$ cat src/rtl/adder_pkg.sv
// Shared definitions for the adder/arbiter slice.
//   DEF_WIDTH   : default operand/result width in bits
//   DEF_NUM_REQ : default number of requesters
//   state_t     : response-register state (IDLE = empty, RESP = holding result)
package adder_pkg;

    localparam int unsigned DEF_WIDTH   = 32;
    localparam int unsigned DEF_NUM_REQ = 4;

    typedef enum logic {
        IDLE = 1'b0,
        RESP = 1'b1
    } state_t;

endpackage

$ cat src/rtl/adder.sv
// Combinational add/subtract datapath.
//   i_1, i_2      : operands (WIDTH bits)
//   invert_i_2    : 1 = i_1 - i_2 (two's complement via ~i_2 + 1), 0 = i_1 + i_2
//   o             : result modulo 2^WIDTH
//   overflow_flag : add -> unsigned carry-out; sub -> borrow (i_1 < i_2 unsigned)
//   zero_flag     : o == 0
module adder #(
    parameter int unsigned WIDTH = 32
) (
    input  logic [WIDTH-1:0] i_1,
    input  logic [WIDTH-1:0] i_2,
    input  logic             invert_i_2,
    output logic [WIDTH-1:0] o,
    output logic             overflow_flag,
    output logic             zero_flag
);

    logic [WIDTH-1:0] operand_b;
    logic [WIDTH:0]   sum_ext;

    always_comb begin
        operand_b = invert_i_2 ? ~i_2 : i_2;
        sum_ext   = {1'b0, i_1} + {1'b0, operand_b} + {{WIDTH{1'b0}}, invert_i_2};
        o         = sum_ext[WIDTH-1:0];
        // For subtraction the carry-out is the inverse of the borrow.
        overflow_flag = sum_ext[WIDTH] ^ invert_i_2;
        zero_flag     = (sum_ext[WIDTH-1:0] == '0);
    end

endmodule

$ cat src/rtl/adder_arbiter.sv
// Round-robin arbiter in front of a single shared adder with a one-entry
// response register.
//   clk, rst_n             : clock, synchronous active-low reset
//   req_valid/req_ready    : per-requester handshake (req_ready one-hot or zero)
//   req_op1, req_op2       : packed operands, requester k at [k*WIDTH +: WIDTH]
//   req_sub                : per-requester 1 = subtract, 0 = add
//   rsp_valid/rsp_ready    : response handshake
//   rsp_id                 : index of the requester that produced the result
//   rsp_result             : sum/difference modulo 2^WIDTH
//   rsp_overflow, rsp_zero : carry/borrow and zero flags of the result
module adder_arbiter
    import adder_pkg::*;
#(
    parameter int unsigned WIDTH   = DEF_WIDTH,
    parameter int unsigned NUM_REQ = DEF_NUM_REQ
) (
    input  logic                         clk,
    input  logic                         rst_n,
    input  logic [NUM_REQ-1:0]           req_valid,
    output logic [NUM_REQ-1:0]           req_ready,
    input  logic [NUM_REQ*WIDTH-1:0]     req_op1,
    input  logic [NUM_REQ*WIDTH-1:0]     req_op2,
    input  logic [NUM_REQ-1:0]           req_sub,
    output logic                         rsp_valid,
    input  logic                         rsp_ready,
    output logic [$clog2(NUM_REQ)-1:0]   rsp_id,
    output logic [WIDTH-1:0]             rsp_result,
    output logic                         rsp_overflow,
    output logic                         rsp_zero
);

    localparam int unsigned IDW = $clog2(NUM_REQ);

    state_t           state, state_next;
    logic [IDW-1:0]   ptr;
    logic [IDW-1:0]   win;
    logic             found;
    logic             grant;
    logic [IDW-1:0]   idx;
    logic [WIDTH-1:0] op1_sel, op2_sel;
    logic             sub_sel;
    logic [WIDTH-1:0] sum;
    logic             ovf;
    logic             zero;

    // Winner search: first asserted req_valid at or after ptr, wrapping.
    always_comb begin
        win   = '0;
        found = 1'b0;
        idx   = '0;
        for (int unsigned i = 0; i < NUM_REQ; i++) begin
            idx = IDW'((32'(ptr) + i) % NUM_REQ);
            if (!found && req_valid[idx]) begin
                found = 1'b1;
                win   = idx;
            end
        end
    end

    // Operand mux feeding the shared adder.
    always_comb begin
        op1_sel = '0;
        op2_sel = '0;
        sub_sel = 1'b0;
        for (int unsigned k = 0; k < NUM_REQ; k++) begin
            if (IDW'(k) == win) begin
                op1_sel = req_op1[k*WIDTH +: WIDTH];
                op2_sel = req_op2[k*WIDTH +: WIDTH];
                sub_sel = req_sub[k];
            end
        end
    end

    adder #(
        .WIDTH(WIDTH)
    ) u_adder (
        .i_1          (op1_sel),
        .i_2          (op2_sel),
        .invert_i_2   (sub_sel),
        .o            (sum),
        .overflow_flag(ovf),
        .zero_flag    (zero)
    );

    // Grant only when the response register is free or being drained now.
    always_comb begin
        grant      = rst_n && found && ((state == IDLE) || rsp_ready);
        req_ready  = '0;
        if (grant) begin
            req_ready[win] = 1'b1;
        end
        state_next = state;
        unique case (state)
            IDLE: if (grant) state_next = RESP;
            RESP: begin
                if (grant) begin
                    state_next = RESP;
                end else if (rsp_ready) begin
                    state_next = IDLE;
                end
            end
            default: state_next = IDLE;
        endcase
    end

    always_ff @(posedge clk) begin
        if (!rst_n) begin
            state <= IDLE;
        end else begin
            state <= state_next;
        end
    end

    always_ff @(posedge clk) begin
        if (!rst_n) begin
            ptr          <= '0;
            rsp_id       <= '0;
            rsp_result   <= '0;
            rsp_overflow <= 1'b0;
            rsp_zero     <= 1'b0;
        end else if (grant) begin
            ptr          <= (32'(win) == NUM_REQ - 1) ? '0 : win + 1'b1;
            rsp_id       <= win;
            rsp_result   <= sum;
            rsp_overflow <= ovf;
            rsp_zero     <= zero;
        end
    end

    assign rsp_valid = (state == RESP);

endmodule

$ cat config.mk
export PLATFORM = asap7
export DESIGN_NAME = adder_arbiter
export DESIGN_NICKNAME = d
export VERILOG_FILES = /design/src/rtl/adder_pkg.sv /design/src/rtl/adder.sv /design/src/rtl/adder_arbiter.sv
export SDC_FILE = /design/constraint.sdc
export NUM_CORES = 1
export LEC_CHECK = 0
export BUFFER_PORTS_ARGS = -buffer_cell BUFx2_ASAP7_75t_R
export CAP_MARGIN = 30
export CELL_PAD_IN_SITES_DETAIL_PLACEMENT = 2
export CELL_PAD_IN_SITES_GLOBAL_PLACEMENT = 2
export CORE_MARGIN = 0.75
export CORE_UTILIZATION = 35
export CORNER = BC
export DETAILED_ROUTE_END_ITERATION = 7
export PLACE_DENSITY = 0.95
export RECOVER_POWER = 25
export SLEW_MARGIN = 10
export SYNTH_ARGS = -nofsm -noshare
export SYNTH_HDL_FRONTEND = slang
export SYNTH_HIERARCHICAL = 1
export SYNTH_MINIMUM_KEEP_SIZE = 0
export SYNTH_SLANG_ARGS = --single-unit
$ cat constraint.sdc
# times in ps, capacitances in fF
create_clock -name clk -period 1764 [get_ports clk]
set_input_delay 88.2 -clock clk [delete_from_list [all_inputs] [get_ports clk]]
set_output_delay 88.2 -clock clk [all_outputs]
set_load 2 [all_outputs]
==> flow_metrics.env, run 1 <==
export IMPL_status="finished with violations"
export IMPL_violations="max-slew violations"
export IMPL_irDropWorstVdd_v=0.00117
export IMPL_synthesis_area_um2=128
export IMPL_row_count=70
export IMPL_overflow=0
export IMPL_route_vias_total=12117
export IMPL_timing_fmax_mhz=1330
export IMPL_drv_cap=0
export IMPL_crit_path_end_kind="flop"
export IMPL_fp_dieH_um=20.7
export IMPL_drv_slew=12
export IMPL_synth_cell_type_count=41
export IMPL_required_ps=1798
export IMPL_timing_final_ws_setup_ps=1014
export IMPL_drc_errors=0
export IMPL_fin_cells=1495
export IMPL_dp_cells=1485
export IMPL_synth_most_common_cell="OA211x2"
export IMPL_p_leak_nw=88.4
export IMPL_nFillCells=2398
export IMPL_numPortBuffers=307
export IMPL_clkTransAtPathRegs_ps=17
export IMPL_tightest_slew_ps=323
export IMPL_tritoncts="done"
export IMPL_placed_area_um2=149
export IMPL_core_um2=361
export IMPL_htreeDepth=2
export IMPL_n_antenna_cell=0
export IMPL_synthTopCellsByArea="OA211x2, AOI21x1, XNOR2x2"
export IMPL_first_pass_iters=4
export IMPL_hold_buffers=0
export IMPL_critPathLaunchType="primary input"
export IMPL_dp_slack_ps=985
export IMPL_clock_skew_ps=2.38
export IMPL_track_usage_pct=11.1
export IMPL_multi_input_area_um2=105
export IMPL_cp_arrival_ps=785
export IMPL_synth_top_area_share_pct=12.8
export IMPL_dp_hpwl_mm=3.39
export IMPL_syn2layout_area_growth_pct=17.1
export IMPL_wirelength_mm=4.11
export IMPL_cts_buffer_depth=2
export IMPL_routed_via_density=8.11
export IMPL_max_slew_margin_rel_pct=-0.878
export IMPL_final_util_pct=41.6
export IMPL_gp_congestion=0.606
export IMPL_dieArea_um2=427
export IMPL_cts_root_buf="BUFx4"
export IMPL_ys_ff_latch=39
export IMPL_cts_inserted_buffers=5
export IMPL_power_density_nw_per_um2=5270
export IMPL_ys_seq_area_share_pct=8.86
export IMPL_yosysTopAreaCell="OA211x2"
export IMPL_drtIter0Drc=359
export IMPL_nNetsFinal=1622
export IMPL_start_util_pct=35.5
export IMPL_drive_above_1_share_pct=49.0
export IMPL_grt_pass1_vias=11848
export IMPL_hold_class="flop to flop"
export IMPL_final_seq_area_um2=11.4
export IMPL_crit_type="primary input to flop"
export IMPL_synth_cells=1128
export IMPL_wl_per_cell_um=2.75
export IMPL_timing_final_crit_period_ps=750
export IMPL_yosysWarnings=33
export IMPL_yosys_most_used_dff="DFFHQNx1"
export IMPL_insertion_delay_ps=42
export IMPL_tns_ps=0
export IMPL_grt_setup_unrepaired="no"
export IMPL_synth_nets=1396
export IMPL_period_share_pct=42.5
export IMPL_ctsResizeCount=0
export IMPL_cts_sinks=39
export IMPL_cp_max_fo=46
export IMPL_cts_setup_buffers=0
export IMPL_ys_async_sr_fraction_pct=0
export IMPL_die_x_um=20.7
export IMPL_grt_pass1_wl_mm=6.22
export IMPL_syn_area_per_cell_um2=0.114
export IMPL_finalHoldViolCount=0
export IMPL_synth_top_cells_by_count="OA211x2, AOI21x1, AO21x1"
export IMPL_setup_viol=0
export IMPL_ant_nets=0
export IMPL_grt_max_degree=131
export IMPL_postLayoutCellArea_um2=150
export IMPL_boundaryPins=308
path summary, 6_finish.rpt:
| path | start | end | slack [ps] | depth (start not counted) |
|---|---|---|---|---|
| setup reg to reg | ptr[1] | rsp_zero | 1018 | 21 |
| hold reg to reg | rsp_result[17] | rsp_result[17] | 53 | 3 |
| setup / recovery | req_valid[0] | rsp_zero | 1014 | 22 |
| hold / removal | rsp_result[17] | rsp_result[17] | 53 | 3 |
kinds of logic after synthesis:
family | after synthesis | synth area share [%]
AND/OR/NAND/NOR | 216 | 15.9
XOR/XNOR | 94 | 11.8
adder cells (fa/ha/maj) | 7 | 0.772
AO/OA/AOI/OAI | 564 | 53.0
flip-flops | 39 | 8.86
buffers and inverters | 208 | 9.74
through the flow:
stage               hold WS, ps  power, mW
floorplan                  48.4      0.679
global placement           52.0      0.752
detailed placement         52.7      0.767
CTS                        53.4      0.790
global route               55.3      0.825
finish                     53.0      0.793
layout by cell type (no fill, tap or decap), types with 4 or more instances in the layout:
cell      instances
INVx1           107
NAND3x1          14
XNOR2x2          71
BUFx6f            5
OAI21x1          10
OA21x2           32
NAND2x1          40
AND2x2           52
BUFx2           307
AND4x1            5
OA211x2         141
AO21x1          108
AO22x1            9
MAJx2             6
XNOR2x1           4
NOR2x1           18
XOR2x2           18
AO221x1          46
AOI21x1         135
AO32x1            7
OR4x1             4
OR3x1            19
AOI211x1         65
DFFHQNx1         39
BUFx4             5
OR2x2             7
AND3x1           49
layer usage:
metal  vias up  GRT usage [%]  wire [um]
M7           -              0          0
M6           0              0          0
M5           0           2.34        133
M4         150           5.25        488
M3         714           21.5       1880
M2        6617           25.1       1610
M1        4636              -          -
report_power, final:
| group | total [mW] | internal (mW) | switching, mW |
|---|---|---|---|
| clock network | 0.0237 | 0.0123 | 0.0114 |
| registers | 0.0620 | 0.0581 | 0.00388 |
| logic | 0.707 | 0.349 | 0.358 |
| total | 0.793 | 0.420 | 0.373 |
sequential cells by signal (all words and copies together) (netlist names):
register      flops
rsp_overflow      1
rsp_zero          1
ptr               2
rsp_valid         1
rsp_result       32
rsp_id            2
final cells by class:
type | instances | share of cell area (%)
tap | 140 | 2.72
inverter | 108 | 3.18
clock inverter | 1 | 0.0485
multi-input combinational | 881 | 69.6
timing repair buffer | 319 | 16.3
sequential | 39 | 7.56
clock buffer | 7 | 0.572
critical path: stages:
cell and delay [ps]:
BUFx2 15, AND2x2 16, AO21x1 12, AOI221x1 77, BUFx3 72, BUFx3 55, AOI211x1 32, AOI21x1 20
AND2x2 28, AO21x1 21, FAx1 33, NAND2x1 13, MAJx2 25, AO32x2 33, XNOR2x1 19, OR4x1 26
NOR3x1 11, AND4x1 23, AND5x1 30, AND5x1 31, AND4x2 24, AO21x1 13
Power figures use the tool's default switching activity.
==> inputs of run 2 (changes only) <==
Settings changed: CORE_UTILIZATION 35 to 29, PLACE_DENSITY 0.95 to 0.89.
Clock period 1764 ps to 641 ps, I/O delays scaled along.
==> flow_metrics.env, run 2 (synthesis gave the netlist of run 1 again) <==
export IMPL_tightest_slew_ps=128
export IMPL_drv_slew=0
export IMPL_track_usage_pct=9.92
export IMPL_nNetsFinal=1638
export IMPL_first_pass_iters=4
export IMPL_hold_class="primary input to flop"
export IMPL_cts_setup_buffers=0
export IMPL_cts_buffer_depth=2
export IMPL_grt_max_degree=61
export IMPL_dp_slack_ps=72.1
export IMPL_core_um2=437
export IMPL_grt_pass1_vias=11926
export IMPL_drc_errors=0
export IMPL_setup_viol=0
export IMPL_period_share_pct=90.0
export IMPL_timing_final_ws_setup_ps=64.3
export IMPL_crit_path_end_kind="flop"
export IMPL_hold_buffers=0
export IMPL_fp_dieH_um=22.5
export IMPL_p_sw_mw=1.03
export IMPL_clkPwrFrac_pct=2.9
export IMPL_routed_via_density=7.93
export IMPL_syn2layout_area_growth_pct=18.2
export IMPL_dp_cells=1517
export IMPL_max_slew_margin_rel_pct=60.0
export IMPL_dp_hpwl_mm=3.63
export IMPL_cts_inserted_buffers=5
export IMPL_r2r_cells=18
export IMPL_drive_above_1_share_pct=49.6
export IMPL_ant_nets=0
export IMPL_cp_max_fo=58
export IMPL_clock_skew_ps=3.00
export IMPL_n_antenna_cell=0
export IMPL_crit_end="rsp_zero"
export IMPL_numPortBuffers=307
export IMPL_overflow=0
export IMPL_power_density_nw_per_um2=14300
export IMPL_r2r_start="ptr[0]"
export IMPL_top_register="rsp_result"
export IMPL_ctsResizeCount=0
export IMPL_clkTransAtPathRegs_ps=18
export IMPL_timing_final_crit_period_ps=577
export IMPL_largestRegisters="rsp_result (32), ptr (2), rsp_id (2)"
export IMPL_timing_fmax_mhz=1730
export IMPL_route_vias_total=12086
export IMPL_route_m4_wl_um=493
export IMPL_drt_m2_wl_mm=1.71
export IMPL_regToRegSetupSlack_ps=64
export IMPL_dieArea_um2=508
export IMPL_htreeDepth=2
export IMPL_cts_root_buf="BUFx4"
export IMPL_irDropWorstVdd_v=0.00312
export IMPL_row_count=77
export IMPL_largest_reg_flops=32
export IMPL_fin_cells=1524
export IMPL_m3_length_mm=1.91
export IMPL_status="finished, final reports clean"
export IMPL_required_ps=676
export IMPL_crit_type="flop to flop"
export IMPL_gp_congestion=0.585
export IMPL_finalHoldViolCount=0
export IMPL_cp_arrival_ps=611
export IMPL_crit_start="ptr[0]"
export IMPL_r2r_end="rsp_zero"
export IMPL_final_common_cell="BUFx2"
export IMPL_wirelength_mm=4.30
export IMPL_internal_power_mw=1.14
export IMPL_grt_pass1_wl_mm=6.47
export IMPL_wl_per_cell_um=2.82
export IMPL_drv_cap=0
export IMPL_tritoncts="done"
export IMPL_seqPwrFrac_pct=7.8
export IMPL_die_x_um=22.5
export IMPL_insertion_delay_ps=43
export IMPL_p_leak_nw=88.9
export IMPL_critPathLaunchType="flop"
export IMPL_tns_ps=0
export IMPL_sw_frac_of_total_pct=47.5
export IMPL_cts_sinks=39
export IMPL_grt_setup_unrepaired="no"
export IMPL_start_util_pct=29.4
export IMPL_layout_common_cells="BUFx2, OA211x2, AOI21x1"
export IMPL_combPwrFrac_pct=89.3
export IMPL_boundaryPins=308
export IMPL_drtIter0Drc=400
==> run 2: cell count changes in the layout (fill, tap and decap cells not counted), sizes merged <==
cell / before / now
BUF: 326 / 342
INV: 109 / 108
==> run 2: power by group through the flow <==
| stage | clock (mW) | sequential [mW] | combinational (mW) |
|---|---|---|---|
| final | 0.0629 | 0.170 | 1.94 |
| after CTS | 0.0639 | 0.170 | 1.95 |
| after global routing | 0.0662 | 0.172 | 2.03 |
| after global placement | 0 | 0.174 | 1.92 |
| after detailed placement | 0 | 0.174 | 1.95 |
| after floorplan | 0 | 0.173 | 1.70 |
==> run 2: layout make-up <==
class / instances / area, um^2
Tap cell: 154 / 4.49
Timing Repair Buffer: 335 / 25.6
Inverter: 108 / 4.78
Clock buffer: 7 / 0.860
Multi-Input combinational cell: 881 / 105
Fill cell: 2649 / 285
Sequential cell: 39 / 11.4
==> run 2: stage by stage <==
step / utilization, % / instance area [um^2] / power, mW / hold WS [ps]
2_1_floorplan: - / 128 / 1.87 / 41.7
3_3_place_gp: 34.5 / 151 / 2.09 / 50.4
3_5_place_dp: 34.6 / 151 / 2.12 / 51.6
4_1_cts: 34.8 / 152 / 2.19 / 7.45
5_1_grt: 34.8 / 152 / 2.27 / 6.96
6_report: 34.8 / 152 / 2.18 / 8.84
==> run 2: worst min-delay path by stage <==
stage | slack [ps] | startpoint | cells past startpoint | endpoint
2_1_floorplan | 42 | rsp_ready | 2 | rsp_valid
3_5_place_dp | 52 | ptr[0] | 2 | ptr[0]
4_1_cts | 7 | rsp_ready | 3 | rsp_valid
6_report | 9 | rsp_ready | 3 | rsp_valid
5_1_grt | 7 | rsp_ready | 3 | rsp_valid
3_3_place_gp | 50 | ptr[0] | 2 | ptr[0]
==> run 2: critical path, cell delays in order, from the launching register on <==
cell      delay, ps
DFFHQNx1         46
AO21x1           25
NAND2x2          32
OAI21x1          55
AOI211x1         20
AOI21x1          31
BUFx6f           32
BUFx6f           32
OR3x1            40
NAND2x1          13
AND2x2           17
AOI221x1         26
OA21x2           29
OA21x2           18
XOR2x2           25
AND4x1           20
AND5x1           29
AND4x2           24
AO21x1           13
==> run 2: layer usage <==
layer	GRT usage, %	share of wire, %
M2	22.4	40
M6	0	0
M7	0	0
M3	18.7	44
M5	2.66	4.3
M4	4.77	11
==> inputs of run 3 (changes only) <==
Settings changed: CORE_UTILIZATION 29 to 28, MAX_ROUTING_LAYER from default to M5, PLACE_DENSITY 0.89 to 0.9, SYNTH_HIERARCHICAL 1 to default, SYNTH_MINIMUM_KEEP_SIZE 0 to default.
==> flow_metrics.env, run 3 <==
export IMPL_crit_type="flop to flop"
export IMPL_htreeDepth=2
export IMPL_nFillCells=2463
export IMPL_ys_seq_area_share_pct=10.1
export IMPL_top_register="rsp_result"
export IMPL_setup_viol=0
export IMPL_grt_pass1_vias=10916
export IMPL_power_density_nw_per_um2=16800
export IMPL_ant_nets=0
export IMPL_grt_setup_unrepaired="no"
export IMPL_synth_xor_area_share_pct=11.4
export IMPL_finalHoldViolCount=0
export IMPL_synth_compound_area_share_pct=27.5
export IMPL_row_count=73
export IMPL_die_x_um=21.5
export IMPL_overflow=0
export IMPL_nNetsFinal=1553
export IMPL_multi_input_area_um2=93.1
export IMPL_insertion_delay_ps=44
export IMPL_numPortBuffers=307
export IMPL_irDropWorstVdd_v=0.00355
export IMPL_largestRegisters="rsp_result (32), ptr (2), rsp_id (2)"
export IMPL_drv_slew=0
export IMPL_ys_async_sr_fraction_pct=0
export IMPL_yosysTopAreaCell="AND2x2"
export IMPL_largest_reg_flops=32
export IMPL_cp_arrival_ps=631
export IMPL_drtIter0Drc=261
export IMPL_fp_dieH_um=21.5
export IMPL_cp_max_fo=68
export IMPL_timing_final_crit_period_ps=595
export IMPL_synth_comb_area_leader="simple AND/OR/NAND/NOR gates"
export IMPL_dp_hpwl_mm=3.39
export IMPL_drc_errors=0
export IMPL_p_leak_nw=94.5
export IMPL_start_util_pct=28.5
export IMPL_grt_max_degree=97
export IMPL_synth_cell_type_count=47
export IMPL_synthTopCellsByArea="AND2x2, DFFHQNx1, AND3x1"
export IMPL_yosys_most_used_dff="DFFHQNx1"
export IMPL_final_common_cell="BUFx2"
export IMPL_core_um2=394
export IMPL_hold_class="primary input to flop"
export IMPL_postLayoutCellArea_um2=136
export IMPL_synthesis_area_um2=112
export IMPL_routed_via_density=7.50
export IMPL_tns_ps=0
export IMPL_placed_area_um2=135
export IMPL_max_slew_margin_rel_pct=38.4
export IMPL_syn2layout_area_growth_pct=21.1
export IMPL_cts_setup_buffers=0
export IMPL_cts_root_buf="BUFx4"
export IMPL_ctsResizeCount=0
export IMPL_hold_buffers=0
export IMPL_crit_path_end_kind="flop"
export IMPL_clock_skew_ps=2.84
export IMPL_required_ps=677
export IMPL_boundaryPins=308
export IMPL_ys_ff_latch=39
export IMPL_synth_most_common_cell="AND2x2"
export IMPL_cts_sinks=39
export IMPL_gp_congestion=0.640
export IMPL_period_share_pct=92.9
export IMPL_yosys_area_share_simple_pct=42.4
export IMPL_hold_depth=2
export IMPL_timing_fmax_mhz=1680
export IMPL_yosys_area_share_adder_pct=1.47
export IMPL_layout_common_cells="BUFx2, AND2x2, AND3x1"
export IMPL_wirelength_mm=3.93
export IMPL_clkTransAtPathRegs_ps=19
export IMPL_synth_nets=1292
export IMPL_yosysWarnings=1
export IMPL_status="finished, final reports clean"
export IMPL_cts_inserted_buffers=5
export IMPL_grt_pass1_wl_mm=5.80
export IMPL_tritoncts="done"
export IMPL_synth_cells=1024
export IMPL_drive_above_1_share_pct=55.8
export IMPL_synth_top_cells_by_count="AND2x2, AND3x1, AO21x1"
export IMPL_route_vias_total=10741
export IMPL_syn_area_per_cell_um2=0.110
export IMPL_tightest_slew_ps=197
export IMPL_dieArea_um2=464
export IMPL_first_pass_iters=4
export IMPL_n_antenna_cell=0
export IMPL_synth_top_area_share_pct=14.5
export IMPL_drv_cap=0
export IMPL_critPathLaunchType="flop"
export IMPL_wl_per_cell_um=2.74
export IMPL_final_seq_area_um2=11.4
export IMPL_track_usage_pct=12.9
export IMPL_cts_buffer_depth=2
export IMPL_r2r_cells=16
==> run 3: cell type report <==
class / instances / area share [%]
multi-input cells: 858 / 68.5
repair buffers: 315 / 17.2
flip-flops and latches: 39 / 8.36
well taps: 146 / 3.13
inverters: 66 / 2.12
clock buffers: 7 / 0.632
clock inverters: 1 / 0.0536
==> run 3: cell families (layout without fill, tap and decap cells) <==
logic type,count (synthesis),in the layout
AOI/OAI and AO/OA,247,247
xor gates and xnor gates,80,80
adders and majority gates,12,12
buffers and inverters,127,389
DFF,39,39
and+or+nand+nor,519,519
==> run 3: final timing paths <==
check	from	endpoint	slack [ps]
setup / recovery	ptr[0]	rsp_zero	46
hold / removal	rst_n	rsp_valid	8
setup reg to reg	ptr[0]	rsp_zero	46
hold reg to reg	rsp_result[15]	rsp_result[15]	36
==> run 3: report_power, final <==
group	switching (mW)	internal (mW)	total (mW)
Clock	0.0333	0.0338	0.0670
Sequential	0.0228	0.160	0.183
Combinational	1.03	1.01	2.04
==> run 3: per-layer routing <==
metal  part of all wire [%]  vias up  wire, um  track usage (%)
M7                        0        -         0                -
M6                        0        0         0                -
M5                      4.7        0       184             2.62
M4                       10      184       401             4.34
M3                       47      606      1830             20.3
M2                       38     5764      1510             21.1
M1                        -     4187         -                -
==> run 3: critical path, cell delays in order, from the launching register on <==
cell	delay, ps
DFFHQNx1	54
AND3x1	25
AOI221x1	46
AND3x2	52
BUFx3	41
AND3x1	34
OR4x1	29
XNOR2x2	25
XOR2x2	31
OA211x2	38
OA221x2	26
OR4x1	25
AO211x2	20
AO221x1	27
NAND3x1	18
AND5x1	31
AO22x2	17
==> run 3: stage by stage <==
step,setup WS (ps),cells,power (mW),utilization [%],hold slack (ps)
floorplan,113,1024,1.96,-,32.3
global route,31.6,1432,2.38,34.5,7.08
CTS,59.2,1432,2.29,34.5,7.57
global placement,68.4,1422,2.20,34.2,36.4
finish,45.8,1432,2.29,34.5,8.42
detailed placement,57.0,1424,2.23,34.3,36.0
